## src/rtl/xif_copro_commit_tracker.sv

```systemverilog
// In-order commit/kill tracker for offloaded XIF instructions.
// Mirrors the input stream FIFO order and reports the oldest entry's commit state.
module xif_copro_commit_tracker #(
  parameter int unsigned DEPTH    = 4,
  parameter int unsigned ID_WIDTH = 4
) (
  input  logic                         clk_i,
  input  logic                         rst_i,
  input  logic                         issue_valid_i,
  input  logic [ID_WIDTH-1:0]          issue_id_i,
  output logic                         ready_o,
  input  logic                         commit_valid_i,
  input  logic [ID_WIDTH-1:0]          commit_id_i,
  input  logic                         commit_kill_i,
  output logic                         head_valid_o,
  output logic [ID_WIDTH-1:0]          head_id_o,
  output logic                         head_committed_o,
  output logic                         head_killed_o,
  input  logic                         retire_i,
  output logic [$clog2(DEPTH+1)-1:0]   count_o,
  output logic                         err_commit_o
);

  localparam int unsigned PTR_W = (DEPTH > 1) ? $clog2(DEPTH) : 1;
  localparam int unsigned CNT_W = $clog2(DEPTH + 1);

  typedef enum logic [1:0] {
    ST_FREE      = 2'd0,
    ST_ISSUED    = 2'd1,
    ST_COMMITTED = 2'd2,
    ST_KILLED    = 2'd3
  } state_e;

  logic [ID_WIDTH-1:0] id_q [DEPTH];
  logic [ID_WIDTH-1:0] id_d [DEPTH];
  state_e              st_q [DEPTH];
  state_e              st_d [DEPTH];
  logic [PTR_W-1:0]    wr_ptr_q, wr_ptr_d;
  logic [PTR_W-1:0]    rd_ptr_q, rd_ptr_d;
  logic [CNT_W-1:0]    count_q, count_d;
  logic                err_q, err_d;

  logic                ready_s;
  logic                head_valid_s;
  state_e              head_st_s;
  logic                push_s;
  logic                retire_s;
  logic                match_s;
  state_e              commit_st_s;

  // Explicit wrap so DEPTH need not be a power of two.
  function automatic logic [PTR_W-1:0] ptr_inc(input logic [PTR_W-1:0] p);
    return (p == PTR_W'(DEPTH - 1)) ? {PTR_W{1'b0}} : p + PTR_W'(1);
  endfunction

  // Next-state: commit matching, retire, push and occupancy update.
  always_comb begin
    id_d        = id_q;
    st_d        = st_q;
    wr_ptr_d    = wr_ptr_q;
    rd_ptr_d    = rd_ptr_q;
    count_d     = count_q;
    match_s     = 1'b0;
    ready_s     = (count_q < CNT_W'(DEPTH));
    head_valid_s = (count_q != {CNT_W{1'b0}});
    head_st_s   = st_q[rd_ptr_q];
    push_s      = issue_valid_i & ready_s;
    retire_s    = retire_i & head_valid_s & (head_st_s != ST_ISSUED);
    commit_st_s = commit_kill_i ? ST_KILLED : ST_COMMITTED;

    for (int i = 0; i < DEPTH; i++) begin
      if (commit_valid_i && (st_q[i] == ST_ISSUED) && (id_q[i] == commit_id_i)) begin
        st_d[i] = commit_st_s;
        match_s = 1'b1;
      end else begin
        st_d[i] = st_q[i];
      end
    end

    // Retired head is never ISSUED, so the commit loop cannot have touched it.
    if (retire_s) begin
      st_d[rd_ptr_q] = ST_FREE;
      rd_ptr_d       = ptr_inc(rd_ptr_q);
    end else begin
      rd_ptr_d = rd_ptr_q;
    end

    if (push_s) begin
      id_d[wr_ptr_q] = issue_id_i;
      wr_ptr_d       = ptr_inc(wr_ptr_q);
      if (commit_valid_i && (commit_id_i == issue_id_i)) begin
        st_d[wr_ptr_q] = commit_st_s;
        match_s        = 1'b1;
      end else begin
        st_d[wr_ptr_q] = ST_ISSUED;
      end
    end else begin
      wr_ptr_d = wr_ptr_q;
    end

    case ({push_s, retire_s})
      2'b10:   count_d = count_q + CNT_W'(1);
      2'b01:   count_d = count_q - CNT_W'(1);
      default: count_d = count_q;
    endcase

    err_d = commit_valid_i & ~match_s;
  end

  // State registers with asynchronous active-high reset.
  always_ff @(posedge clk_i or posedge rst_i) begin
    if (rst_i) begin
      for (int i = 0; i < DEPTH; i++) begin
        id_q[i] <= {ID_WIDTH{1'b0}};
        st_q[i] <= ST_FREE;
      end
      wr_ptr_q <= {PTR_W{1'b0}};
      rd_ptr_q <= {PTR_W{1'b0}};
      count_q  <= {CNT_W{1'b0}};
      err_q    <= 1'b0;
    end else begin
      id_q     <= id_d;
      st_q     <= st_d;
      wr_ptr_q <= wr_ptr_d;
      rd_ptr_q <= rd_ptr_d;
      count_q  <= count_d;
      err_q    <= err_d;
    end
  end

  assign ready_o          = ready_s;
  assign head_valid_o     = head_valid_s;
  assign head_id_o        = head_valid_s ? id_q[rd_ptr_q] : {ID_WIDTH{1'b0}};
  assign head_committed_o = head_valid_s & (head_st_s == ST_COMMITTED);
  assign head_killed_o    = head_valid_s & (head_st_s == ST_KILLED);
  assign count_o          = count_q;
  assign err_commit_o     = err_q;

endmodule

```

## config.mk

```make
export PLATFORM = ihp-sg13g2
export DESIGN_NAME = xif_copro_commit_tracker
export DESIGN_NICKNAME = d
export VERILOG_FILES = /design/src/rtl/xif_copro_commit_tracker.sv
export SDC_FILE = /design/constraint.sdc
export NUM_CORES = 1
export LEC_CHECK = 0
export ABC_AREA = 0
export CORE_MARGIN = 24
export CORE_UTILIZATION = 45
export DETAILED_ROUTE_END_ITERATION = 8
export DONT_BUFFER_PORTS = 1
export PLACE_DENSITY = 0.63
export SYNTH_ARGS = -nofsm -noshare
export SYNTH_HDL_FRONTEND = slang
export SYNTH_SLANG_ARGS = --single-unit
```

## constraint.sdc

```tcl
create_clock -name clk_i -period 2.1 [get_ports clk_i]
set_input_delay 0.42 -clock clk_i [delete_from_list [all_inputs] [get_ports clk_i]]
set_output_delay 0.42 -clock clk_i [all_outputs]
set_load 0.02 [all_outputs]
```

* Word-level counts from Yosys, hierarchy flattened
Index checks and enable logic that the tools add are counted.
W data, S select, Z words.
** Word-level totals
- Memories :: 0
- Latch bits :: 0
- Memory bits (writable) :: 0
- Input port bits :: 14
- ROM bits :: 0
- Bits in registers :: 32
- Output and inout bits :: 12
- Logic and storage cells :: 96
** Cells by class
- Multipliers :: 0
- Equal/unequal tests :: 16
- Order comparisons :: 5
- Multiplexer cells :: 32
- Shifts and indexed selects :: 0
- Bitwise gates (word level) :: 14
- Divide/modulo/power cells :: 0
- Reduce and logical (&&, ||, !) cells :: 13
- Add/subtract/negate cells :: 4
** Operators with widths (number)
- $mux W8 :: 3
- $eq A4 B4 Y1 :: 5
- $mux W2 :: 10
- $bwmux W16 :: 1
- $mux W4 :: 4
- $logic_and A1 B1 Y1 :: 11
- $eq A2 B1 Y1 const B :: 5
- $eq A2 B2 Y1 const B :: 5
- $and A8 B8 Y8 :: 1
- $bmux W4 S2 :: 1
- $bwmux W8 :: 1
- $demux W2 S2 :: 2
- $demux W4 S2 :: 1
- $not A8 Y8 :: 1
- $mux W1 :: 7
- $and A1 B1 Y1 :: 6
- $ge A3 B3 Y1 const B :: 2
- $lt A3 B1 Y1 const B :: 2
- $not A2 Y3 :: 2
- $pmux W3 S2 :: 1
- $add A2 B1 Y2 const B :: 2
- $and A4 B4 Y4 :: 1
- $bmux W2 S2 :: 1
- $not A4 Y4 :: 1
- other kinds (8) :: 8

* Depth between registers and ports, before layout
Gate-level depths: netlist of run 1.
- Word-level depth :: 11
- Depth in mapped cells :: 7
- Depth with buffers taken out :: 5

* Worst setup path after synthesis of run 1
OpenSTA, ideal clock, no wires.
- Kind :: reg2out
- From :: reg count_q[2], in the netlist count_o[2]
- To :: out head_committed_o
- Buffers on the path :: 0
- Cell stages (with the launch flop) :: 5
- Required time :: 1.680 ns
- Arrival :: 0.847 ns
- Setup slack :: 0.833 ns
- Cells stage by stage :: dfrbpq_1 > inv_1 > nand2_1 > nand2_1 > nor2_1
** Between the ends
- Word-level cells in the longest chain between the ends :: 2
** RTL lines
- from (decl) :: line 40 : logic [CNT_W-1:0] count_q, count_d;
- from (signal assigned) :: line 119 : count_q <= {CNT_W{1'b0}};
- from (signal assigned) :: line 126 : count_q <= count_d;
- $reduce_bool A3 Y1 :: line 65 : head_valid_s = (count_q != {CNT_W{1'b0}});
- net head_valid_o :: line 15 : output logic head_valid_o,
- $and A1 B1 Y1 :: line 134 : assign head_committed_o = head_valid_s & (head_st_s == ST_COMMITTED);
- to (decl) :: line 17 : output logic head_committed_o,
The timed path passes the listed nets, and every way through them passes these cells.

* Final worst setup path of run 1
- From :: reg count_q[2], in the netlist count_o[2]
- To :: out head_committed_o
** Between the ends
- Word-level cells in the longest chain between the ends :: 2
** RTL lines (line)
- $reduce_bool A3 Y1 :: 65
- $and A1 B1 Y1 :: 134
No other way between the ends.

==> impl_metrics.csv, run 1 <==
group,metric,value,unit
route,drt_first_pass_iters,4,
worst_setup_path,cp_slowest_cell,"dfrbpq_1",
global_routing,grt_overflow_total,0,
min_path,hp-class,"input port to flip-flop",
pwr,p_total,2700,uW
sta,maxSlewHeadroom,0.829,
cells_and_area,regArea,0.00157,mm2
global_routing,grt_pass1_vias,1456,
placed_design,dp_cells,180,
clock_network,cts_hold_buf,0,
worst_setup_path,arrival,1.20,ns
pwr,p_leak,0.247,uW
floorplan,core,0.00722,mm2
worst_setup_path,critical-path-max-stage-delay,0.29,ns
sta,drv_fanout,0,
synthesis,synth_seq_cells,32,
sta,skew,0.00602,ns
placed_design,dp_hpwl,5060,um
synthesis,synth-seq-area-share,0.460,
placed_design,pre_cts_ws,0.635,ns
worst_setup_path,r2r_slack,0.64,ns
worst_setup_path,endpoint_kind,"output pin",
clock_network,clkSinkCount,32,
synthesis,synth_nets,187,
worst_setup_path,cp_common_cell,"nand2_1",
cells_and_area,final_cells,189,
status,status,"finished, final reports clean",
sta,setup_slack,0.483,ns
clock_network,cts_resized,0,
sta,maxSlewViolCount,0,
floorplan,die_h,135,um
synthesis,synth_cell_types,30,
synthesis,synth.avg_cell_area,19.7,um2
placed_design,port_buffers,0,
placed_design,gp_congestion,0.465,
sta,worst_pin_slew,0.429,ns
synthesis,synthesis.area,0.00341,mm2
cells_and_area,fin_nets,205,
worst_setup_path,path_class,"flip-flop to output pin",
cells_and_area,final_common_cell,"dfrbpq_1",
global_routing,gr-usage-all-layers,0.0525,
synthesis,synth_compound_area_frac,0.0675,
worst_setup_path,critPathBufInv,1,
route,wire_per_inst,34.7,um
route,routed_wl,6550,um
global_routing,grt_max_degree,11,
worst_setup_path,start_kind,"flip-flop",
global_routing,antenna_found_initial,0,
pwr,power.density_cell_area,756,mW/mm2
sta,rsz0062_at_grt,"false",
sta,post-route-min-period,1.62,ns
synthesis,synth_comb_area_leader,"multiplexers",
cells_and_area,multi_input_area,0.00173,mm2
worst_setup_path,crit_chain,"inv_1, nand2_1, nand2_1, nor2_1",
pwr,ir_worst_vdd,4.75,mV
worst_setup_path,worstPathMaxFanout,8,
worst_setup_path,r2r-start,"count_o[2]$_DFFE_PP0P_",
synthesis,synth_xor_area_frac,0.111,
clock_network,cts_made_buffers,9,
cells_and_area,final_core_utilization,0.494,
global_routing,grt_pass1_wl,10200,um
clock_network,clockRootBuffer,"buf_4",
clock_network,h-tree-depth,3,
global_routing,metal2_usage,0.126,
global_routing,metal4_usage,0.000767,
sta,finalSetupTns,0,ns
synthesis,muxShareOfSynthArea,0.168,
sta,setup-violations-final,0,
cells_and_area,area_delta_synth_final,4.57,%
sta,fmax,619,MHz
worst_setup_path,ff2ff_path_depth,6,
floorplan,fp.dieW,135,um
sta,period_share,0.770,
cells_and_area,final_cell_mix,"dfrbpq_1 (32), mux2_1 (19), xnor2_1 (14)",
floorplan,rows,22,
route,drt_first_iter_violations,96,
min_path,hold-path-endpoint,"err_commit_o$_DFF_PP0_",
worst_setup_path,reg2reg_to,"st_q[5]$_DFF_PP0_",
worst_setup_path,critPathLaunch,"count_o[2]$_DFFE_PP0P_",
worst_setup_path,critical_path.top_delay_family,"simple AND/OR/NAND/NOR gates",
job,max_cap_viol_count,0,
min_path,hold_path_depth,2,
synthesis,ys.warnings.count,1,
route,drc,0,
cells_and_area,drive_gt1_frac,0.0688,
sta,final_hold_viol_count,0,
synthesis,synth-simple-area-share,0.160,
floorplan,pin_count,26,
clock_network,clk_pin_slew,0.04,ns
global_routing,grtUsagemetal3,0.0877,
global_routing,busiest_layer,"Metal2",
floorplan,nWellTaps,0,
route,vias,1399,
floorplan,start_util,0.472,
clock_network,insertion_delay,0.22,ns
clock_network,cts_tree,"built",
route,drtAntennaViolNets,0,
floorplan,die_area,0.0182,mm2
cells_and_area,diodes,0,
synthesis,syn_inst,173,
min_path,min_from,"commit_valid_i",
clock_network,cts_setup_buffers,0,
clock_network,cts.path.max_buffers,2,
cells_and_area,nFillCells,408,
worst_setup_path,required,1.68,ns
route,viasPerCell,7.40,
flip-flops by register name, summed over array words and instances, names as in the netlist:
signal	flops
err_commit_o	1
st_q	8
count_o	3
rd_ptr_q	2
wr_ptr_q	2
id_q	16
how the worst max path moves through the flow:
| stage | endpoint | slack [ns] | cells after the start |
|---|---|---|---|
| 6_report | head_committed_o | 0.48 | 4 |
| 5_1_grt | head_committed_o | 0.36 | 4 |
| 4_1_cts | head_committed_o | 0.43 | 4 |
| 3_5_place_dp | st_q[7]$_DFF_PP0_ | 0.64 | 6 |
| 3_3_place_gp | st_q[7]$_DFF_PP0_ | 0.69 | 6 |
| 2_1_floorplan | head_committed_o | 0.83 | 4 |
cells in the mapped netlist:
cell type | n | area [um2]
nor2_2 | 1 | 10.9
nand4_1 | 5 | 54.4
buf_1 | 2 | 14.5
a21o_1 | 4 | 50.8
and3_1 | 2 | 25.4
a22oi_1 | 1 | 10.8
and4_1 | 3 | 43.5
inv_1 | 10 | 54.4
nand2b_2 | 1 | 14.5
a21oi_1 | 3 | 27.2
dfrbpq_1 | 32 | 1570
mux4_1 | 6 | 229
buf_8 | 1 | 23.6
nor2b_1 | 7 | 63.5
buf_4 | 1 | 14.5
nand2_1 | 8 | 58.1
o21ai_1 | 6 | 54.4
nand3b_1 | 3 | 38.1
nor4_1 | 1 | 10.9
nor3_1 | 2 | 18.1
a221oi_1 | 6 | 87.1
nor4_2 | 2 | 43.5
nand3_1 | 4 | 36.3
nor2_1 | 9 | 65.3
mux2_1 | 19 | 345
xnor2_1 | 14 | 203
and2_1 | 6 | 54.4
buf_2 | 1 | 9.07
xor2_1 | 12 | 174
or2_1 | 1 | 9.07
metrics by stage:
stage	hold slack (ns)	cell area, um2
2_1_floorplan	0.284	3410
3_3_place_gp	0.301	3440
3_5_place_dp	0.312	3440
4_1_cts	0.299	3570
5_1_grt	0.306	3570
6_report	0.305	3570
kinds of logic after synthesis:
logic type,count (synthesis)
flops,32
compound gates,20
simple gates,55
xor+xnor,26
mux,25
buf+inv,15
worst register-to-register path, stage by stage (launching register included):
cell and delay (ns):
dfrbpq_1 0.26, inv_1 0.18, nand2_1 0.29, and3_1 0.18
buf_1 0.16, a221oi_1 0.17, a21o_1 0.10
power by group:
part	switching, uW	internal [uW]
clock network	140	156
logic	449	513
registers	213	1230
total	802	1890
layer usage:
metal,part of all wire,wire length [um],vias to the layer above
Metal5,0,0,-
Metal4,0.031,203,0
Metal3,0.47,3070,43
Metal2,0.50,3280,673
Metal1,-,-,683
area by class of cell:
class                           count  share of cell area
Timing Repair Buffer               12              0.0244
Inverter                           10              0.0153
Sequential cell                    32               0.439
Clock buffer                        9              0.0366
Multi-Input combinational cell    126               0.484
Power figures use the tool's default switching activity.
==> run 2: changes to the inputs <==
==> constraint.sdc (replaced) <==
create_clock -name clk_i -period 1.6 [get_ports clk_i]
set_input_delay 0.32 -clock clk_i [delete_from_list [all_inputs] [get_ports clk_i]]
set_output_delay 0.32 -clock clk_i [all_outputs]
set_load 0.02 [all_outputs]
==> run 2 against run 1 <==
  * Sequential cell count did not move
  * Register-to-register slack lost 0.33 ns
  * Combinational power up 38%
  * Critical path depth did not move
  * Sequential share of layout area down 0.66 points
  * Hold slack lost 0.10 ns
  * Cell count up 3.7%
  * Critical path type unchanged
  * Largest cell class unchanged
==> impl_metrics.csv, run 2 (synthesized netlist as in run 1, its figures left out) <==
group,metric,value,unit
status,status,"finished, final reports clean",
sta,period_share,0.916,
global_routing,antenna_found_initial,0,
worst_setup_path,cp_slowest_cell,"dfrbpq_1",
placed_design,dp_hpwl,5180,um
sta,maxSlewViolCount,0,
route,vias,1372,
sta,drv_fanout,0,
route,metal2_length,3440,um
route,wire_per_inst,33.8,um
sta,setup-violations-final,0,
floorplan,die_area,0.0182,mm2
sta,rsz0062_at_grt,"false",
worst_setup_path,endpoint_kind,"output pin",
worst_setup_path,critical-path-max-stage-delay,0.24,ns
pwr,ir_worst_vdd,5.64,mV
global_routing,grt_overflow_total,0,
cells_and_area,fin_nets,212,
worst_setup_path,worstPathMaxFanout,8,
route,wl_metal4,192,um
clock_network,clkSinkCount,32,
cells_and_area,largest_reg_flops,16,
floorplan,rows,22,
cells_and_area,final_common_cell,"dfrbpq_1",
route,drt_first_iter_violations,126,
route,dr_wl_metal3,2990,um
cells_and_area,final_cells,196,
sta,setup_slack,0.134,ns
floorplan,pin_count,26,
global_routing,grt_pass1_vias,1427,
route,drt_first_pass_iters,4,
clock_network,cts.path.max_buffers,2,
floorplan,nWellTaps,0,
sta,finalSetupTns,0,ns
cells_and_area,drive_gt1_frac,0.0765,
route,routed_wl,6620,um
floorplan,die_h,135,um
placed_design,gp_congestion,0.469,
placed_design,port_buffers,0,
job,max_cap_viol_count,0,
sta,post-route-min-period,1.47,ns
placed_design,dpl_cell_area,0.00349,mm2
global_routing,grt_pass1_wl,10100,um
min_path,hp-class,"input port to flip-flop",
worst_setup_path,critPathBufInv,2,
global_routing,grt_max_degree,11,
sta,fmax,682,MHz
cells_and_area,design_area,0.00362,mm2
floorplan,core,0.00722,mm2
clock_network,clockRootBuffer,"buf_4",
worst_setup_path,arrival,1.15,ns
cells_and_area,largest_register,"id_q",
route,drc,0,
placed_design,pre_cts_ws,0.283,ns
sta,final_hold_viol_count,0,
pwr,power.density_cell_area,985,mW/mm2
worst_setup_path,start_kind,"flip-flop",
sta,skew,0.00536,ns
worst_setup_path,critical_path.top_delay_family,"buffers and inverters",
clock_network,clk_pin_slew,0.04,ns
cells_and_area,area_delta_synth_final,6.17,%
floorplan,start_util,0.472,
cells_and_area,final_core_utilization,0.501,
clock_network,cts_made_buffers,9,
clock_network,h-tree-depth,3,
worst_setup_path,path_class,"flip-flop to output pin",
clock_network,cts_tree,"built",
clock_network,insertion_delay,0.22,ns
placed_design,dp_cells,187,
worst_setup_path,crit_chain,"buf_2, buf_1, mux4_1, and2_1",
clock_network,cts_setup_buffers,0,
cells_and_area,final_cell_mix,"dfrbpq_1 (32), mux2_1 (19), buf_1 (17)",
floorplan,fp.dieW,135,um
route,viasPerCell,7.00,
pwr,p_leak,0.243,uW
global_routing,gr-usage-all-layers,0.0531,
cells_and_area,diodes,0,
sta,maxSlewHeadroom,0.851,
sta,worst_pin_slew,0.375,ns
route,drtAntennaViolNets,0,
worst_setup_path,required,1.28,ns
==> run 2: worst paths after layout <==
path / from / to / slack (ns) / cells after the start
max: rd_ptr_q[0]$_DFFE_PP0P_ / head_id_o[3] / 0.13 / 4
min: commit_valid_i / err_commit_o$_DFF_PP0_ / 0.21 / 2
max reg2reg: rd_ptr_q[0]$_DFFE_PP0P_ / rd_ptr_q[1]$_DFFE_PP0P_ / 0.31 / 6
min reg2reg: st_q[0]$_DFF_PP0_ / st_q[0]$_DFF_PP0_ / 0.33 / 2
max in group asynchronous: rst_i / st_q[3]$_DFF_PP0_ / 0.84 / 3
min in group asynchronous: rst_i / id_q[8]$_DFFE_PP0P_ / 0.35 / 1
==> run 2: layer usage <==
metal,part of all wire,global-route usage,vias up
Metal2,0.52,0.131,649
Metal4,0.029,0.00102,0
Metal3,0.45,0.0859,28
Metal5,0,0,-
Metal1,-,-,695
==> run 2: cell type report <==
class	count	area, um2
timing repair buffer	19	142
inverter	10	54.4
multi-input combinational	126	1730
clock buffer	9	131
fill	412	3600
sequential	32	1570
==> run 2: timing repair <==
action                     CTS  global route
setup endpoints to repair    0             3
hold buffers                 0             0
resized for setup            0             2
==> run 2: power by group <==
part           total (uW)  internal [uW]  switching (uW)
registers            1850           1610             239
clock network         387            205             181
logic                1330            695             639
==> run 2: stage by stage <==
step	hold slack, ns	power [uW]
2_1_floorplan	0.284	2890
3_3_place_gp	0.299	3160
3_5_place_dp	0.321	3200
4_1_cts	0.201	3590
5_1_grt	0.197	3780
6_report	0.205	3570
==> run 3: changes to the inputs <==
--- a/config.mk
+++ b/config.mk
@@ -6,11 +6,12 @@
 export NUM_CORES = 1
 export LEC_CHECK = 0
 export ABC_AREA = 0
+export BUFFER_PORTS_ARGS = -buffer_cell sg13g2_buf_2
 export CORE_MARGIN = 24
 export CORE_UTILIZATION = 45
 export DETAILED_ROUTE_END_ITERATION = 8
-export DONT_BUFFER_PORTS = 1
-export PLACE_DENSITY = 0.63
+export PLACE_DENSITY = 0.67
 export SYNTH_ARGS = -nofsm -noshare
 export SYNTH_HDL_FRONTEND = slang
 export SYNTH_SLANG_ARGS = --single-unit
+export TNS_END_PERCENT = 10
==> run 3 against run 2 <==
  * Via count up 5.0%
  * Utilization up 2.8 points
  * Sequential cell count unchanged
  * Routed wire length down 1.3%
  * Cell count up 11%
  * Combinational power up 7%
  * Register-to-register slack worse by 0.14 ns
  * Largest power group unchanged
  * Non-clock buffer count up 21
  * Total power up 3.3%
  * Largest cell class unchanged
  * Hold slack better by 0.12 ns
  * Cell area up 5.5%
  * Clock power down 2%
==> impl_metrics.csv, run 3 (synthesized netlist as in run 1, its figures left out) <==
group,metric,value,unit
floorplan,die_h,135,um
floorplan,nWellTaps,0,
cells_and_area,largest_reg_flops,16,
sta,maxSlewHeadroom,0.827,
placed_design,dp_hpwl,5100,um
sta,post-route-min-period,1.50,ns
sta,drv_fanout,0,
route,drt_first_iter_violations,63,
cells_and_area,final_common_cell,"dfrbpq_1",
floorplan,rows,22,
worst_setup_path,endpoint_kind,"output pin",
pwr,p_total,3690,uW
clock_network,clkSinkCount,32,
route,drtAntennaViolNets,0,
sta,maxSlewViolCount,0,
sta,setup_slack,0.103,ns
cells_and_area,largest_register,"id_q",
worst_setup_path,arrival,1.18,ns
clock_network,cts_resized,0,
pwr,p_leak,0.236,uW
clock_network,cts.path.max_buffers,2,
sta,period_share,0.936,
worst_setup_path,r2r-start,"rd_ptr_q[0]$_DFFE_PP0P_",
status,status,"finished, final reports clean",
sta,skew,0.00448,ns
global_routing,grt_pass1_vias,1577,
placed_design,pre_cts_ws,0.232,ns
cells_and_area,fin_nets,233,
worst_setup_path,required,1.28,ns
worst_setup_path,cp_slowest_cell,"dfrbpq_1",
floorplan,die_area,0.0182,mm2
global_routing,gr-usage-all-layers,0.0531,
sta,setup-violations-final,0,
worst_setup_path,critical_path.top_delay_family,"flip-flops",
cells_and_area,area_delta_synth_final,12.0,%
placed_design,gp_congestion,0.468,
sta,fmax,668,MHz
floorplan,pin_count,26,
global_routing,grt_overflow_total,0,
route,vias,1440,
clock_network,cts_tree,"built",
worst_setup_path,crit_chain,"buf_2, mux4_1, and2_1, buf_2",
route,viasPerCell,6.64,
clock_network,insertion_delay,0.22,ns
worst_setup_path,r2r_slack,0.17,ns
global_routing,grt_pass1_wl,10300,um
sta,worst_pin_slew,0.434,ns
min_path,hold_path_depth,1,
min_path,min_from,"wr_ptr_q[0]$_DFFE_PP0P_",
job,max_cap_viol_count,0,
route,drc,0,
min_path,hold-path-endpoint,"wr_ptr_q[0]$_DFFE_PP0P_",
global_routing,antenna_found_initial,0,
worst_setup_path,critPathLaunch,"rd_ptr_q[0]$_DFFE_PP0P_",
route,wire_per_inst,30.1,um
cells_and_area,diodes,0,
clock_network,cts_made_buffers,9,
floorplan,start_util,0.472,
clock_network,cts_setup_buffers,0,
route,routed_wl,6530,um
cells_and_area,drive_gt1_frac,0.189,
pwr,power.density_cell_area,965,mW/mm2
clock_network,clk_pin_slew,0.04,ns
sta,rsz0062_at_grt,"false",
pwr,ir_worst_vdd,7.30,mV
clock_network,cts_hold_buf,0,
worst_setup_path,worstPathMaxFanout,8,
min_path,hp-class,"flip-flop to flip-flop",
worst_setup_path,start_kind,"flip-flop",
worst_setup_path,critPathBufInv,2,
clock_network,h-tree-depth,3,
worst_setup_path,critical-path-max-stage-delay,0.33,ns
sta,fin_hold_ws,0.321,ns
worst_setup_path,path_class,"flip-flop to output pin",
clock_network,clockRootBuffer,"buf_4",
worst_setup_path,cp_common_cell,"buf_2",
global_routing,grt_max_degree,9,
route,drt_first_pass_iters,4,
sta,final_hold_viol_count,0,
floorplan,fp.dieW,135,um
placed_design,dp_cells,208,
cells_and_area,final_cell_mix,"dfrbpq_1 (32), buf_2 (28), mux2_1 (19)",
floorplan,core,0.00722,mm2
placed_design,port_buffers,25,
worst_setup_path,reg2reg_to,"st_q[6]$_DFF_PP0_",
sta,finalSetupTns,0,ns
cells_and_area,final_cells,217,
worst_setup_path,ff2ff_path_depth,5,
-- run 3: worst register-to-register path: stages (launching register included) --
cell and delay [ns]:
dfrbpq_1 0.33, mux4_1 0.33, nand2b_2 0.14, and3_1 0.16, buf_1 0.14, a221oi_1 0.18
-- run 3: through the flow --
stage / area, um2 / util
final: 3820 / 0.529
after global routing: 3820 / 0.529
after CTS: 3820 / 0.529
after detailed placement: 3690 / 0.511
after global placement: 3690 / 0.511
after floorplan: 3410 / -
-- run 3: per-layer routing --
layer   global-route usage  wire, um  vias up
Metal5                   0         5        -
Metal4            0.000511       119        2
Metal3              0.0839      2860       36
Metal2               0.134      3550      662
Metal1                   -         -      740
-- run 3: cell type report --
cell class                 instances  area [um2]
inverter                          10        54.4
multi-input combinational        126        1730
clock buffer                       9         131
fill                             389        3400
timing repair buffer              40         341
sequential                        32        1570
-- run 3: how the worst max path moves through the flow --
| stage | slack, ns | to | cells past startpoint |
|---|---|---|---|
| after global routing | 0.03 | head_id_o[3] | 4 |
| after CTS | 0.05 | head_id_o[3] | 4 |
| after global placement | 0.23 | st_q[4]$_DFF_PP0_ | 5 |
| after detailed placement | 0.23 | st_q[4]$_DFF_PP0_ | 5 |
| final | 0.10 | head_id_o[3] | 4 |
| after floorplan | 0.37 | st_q[7]$_DFF_PP0_ | 6 |
-- run 3: power by group --
part | switching, uW | internal, uW
clock network | 175 | 205
registers | 274 | 1610
logic | 646 | 777
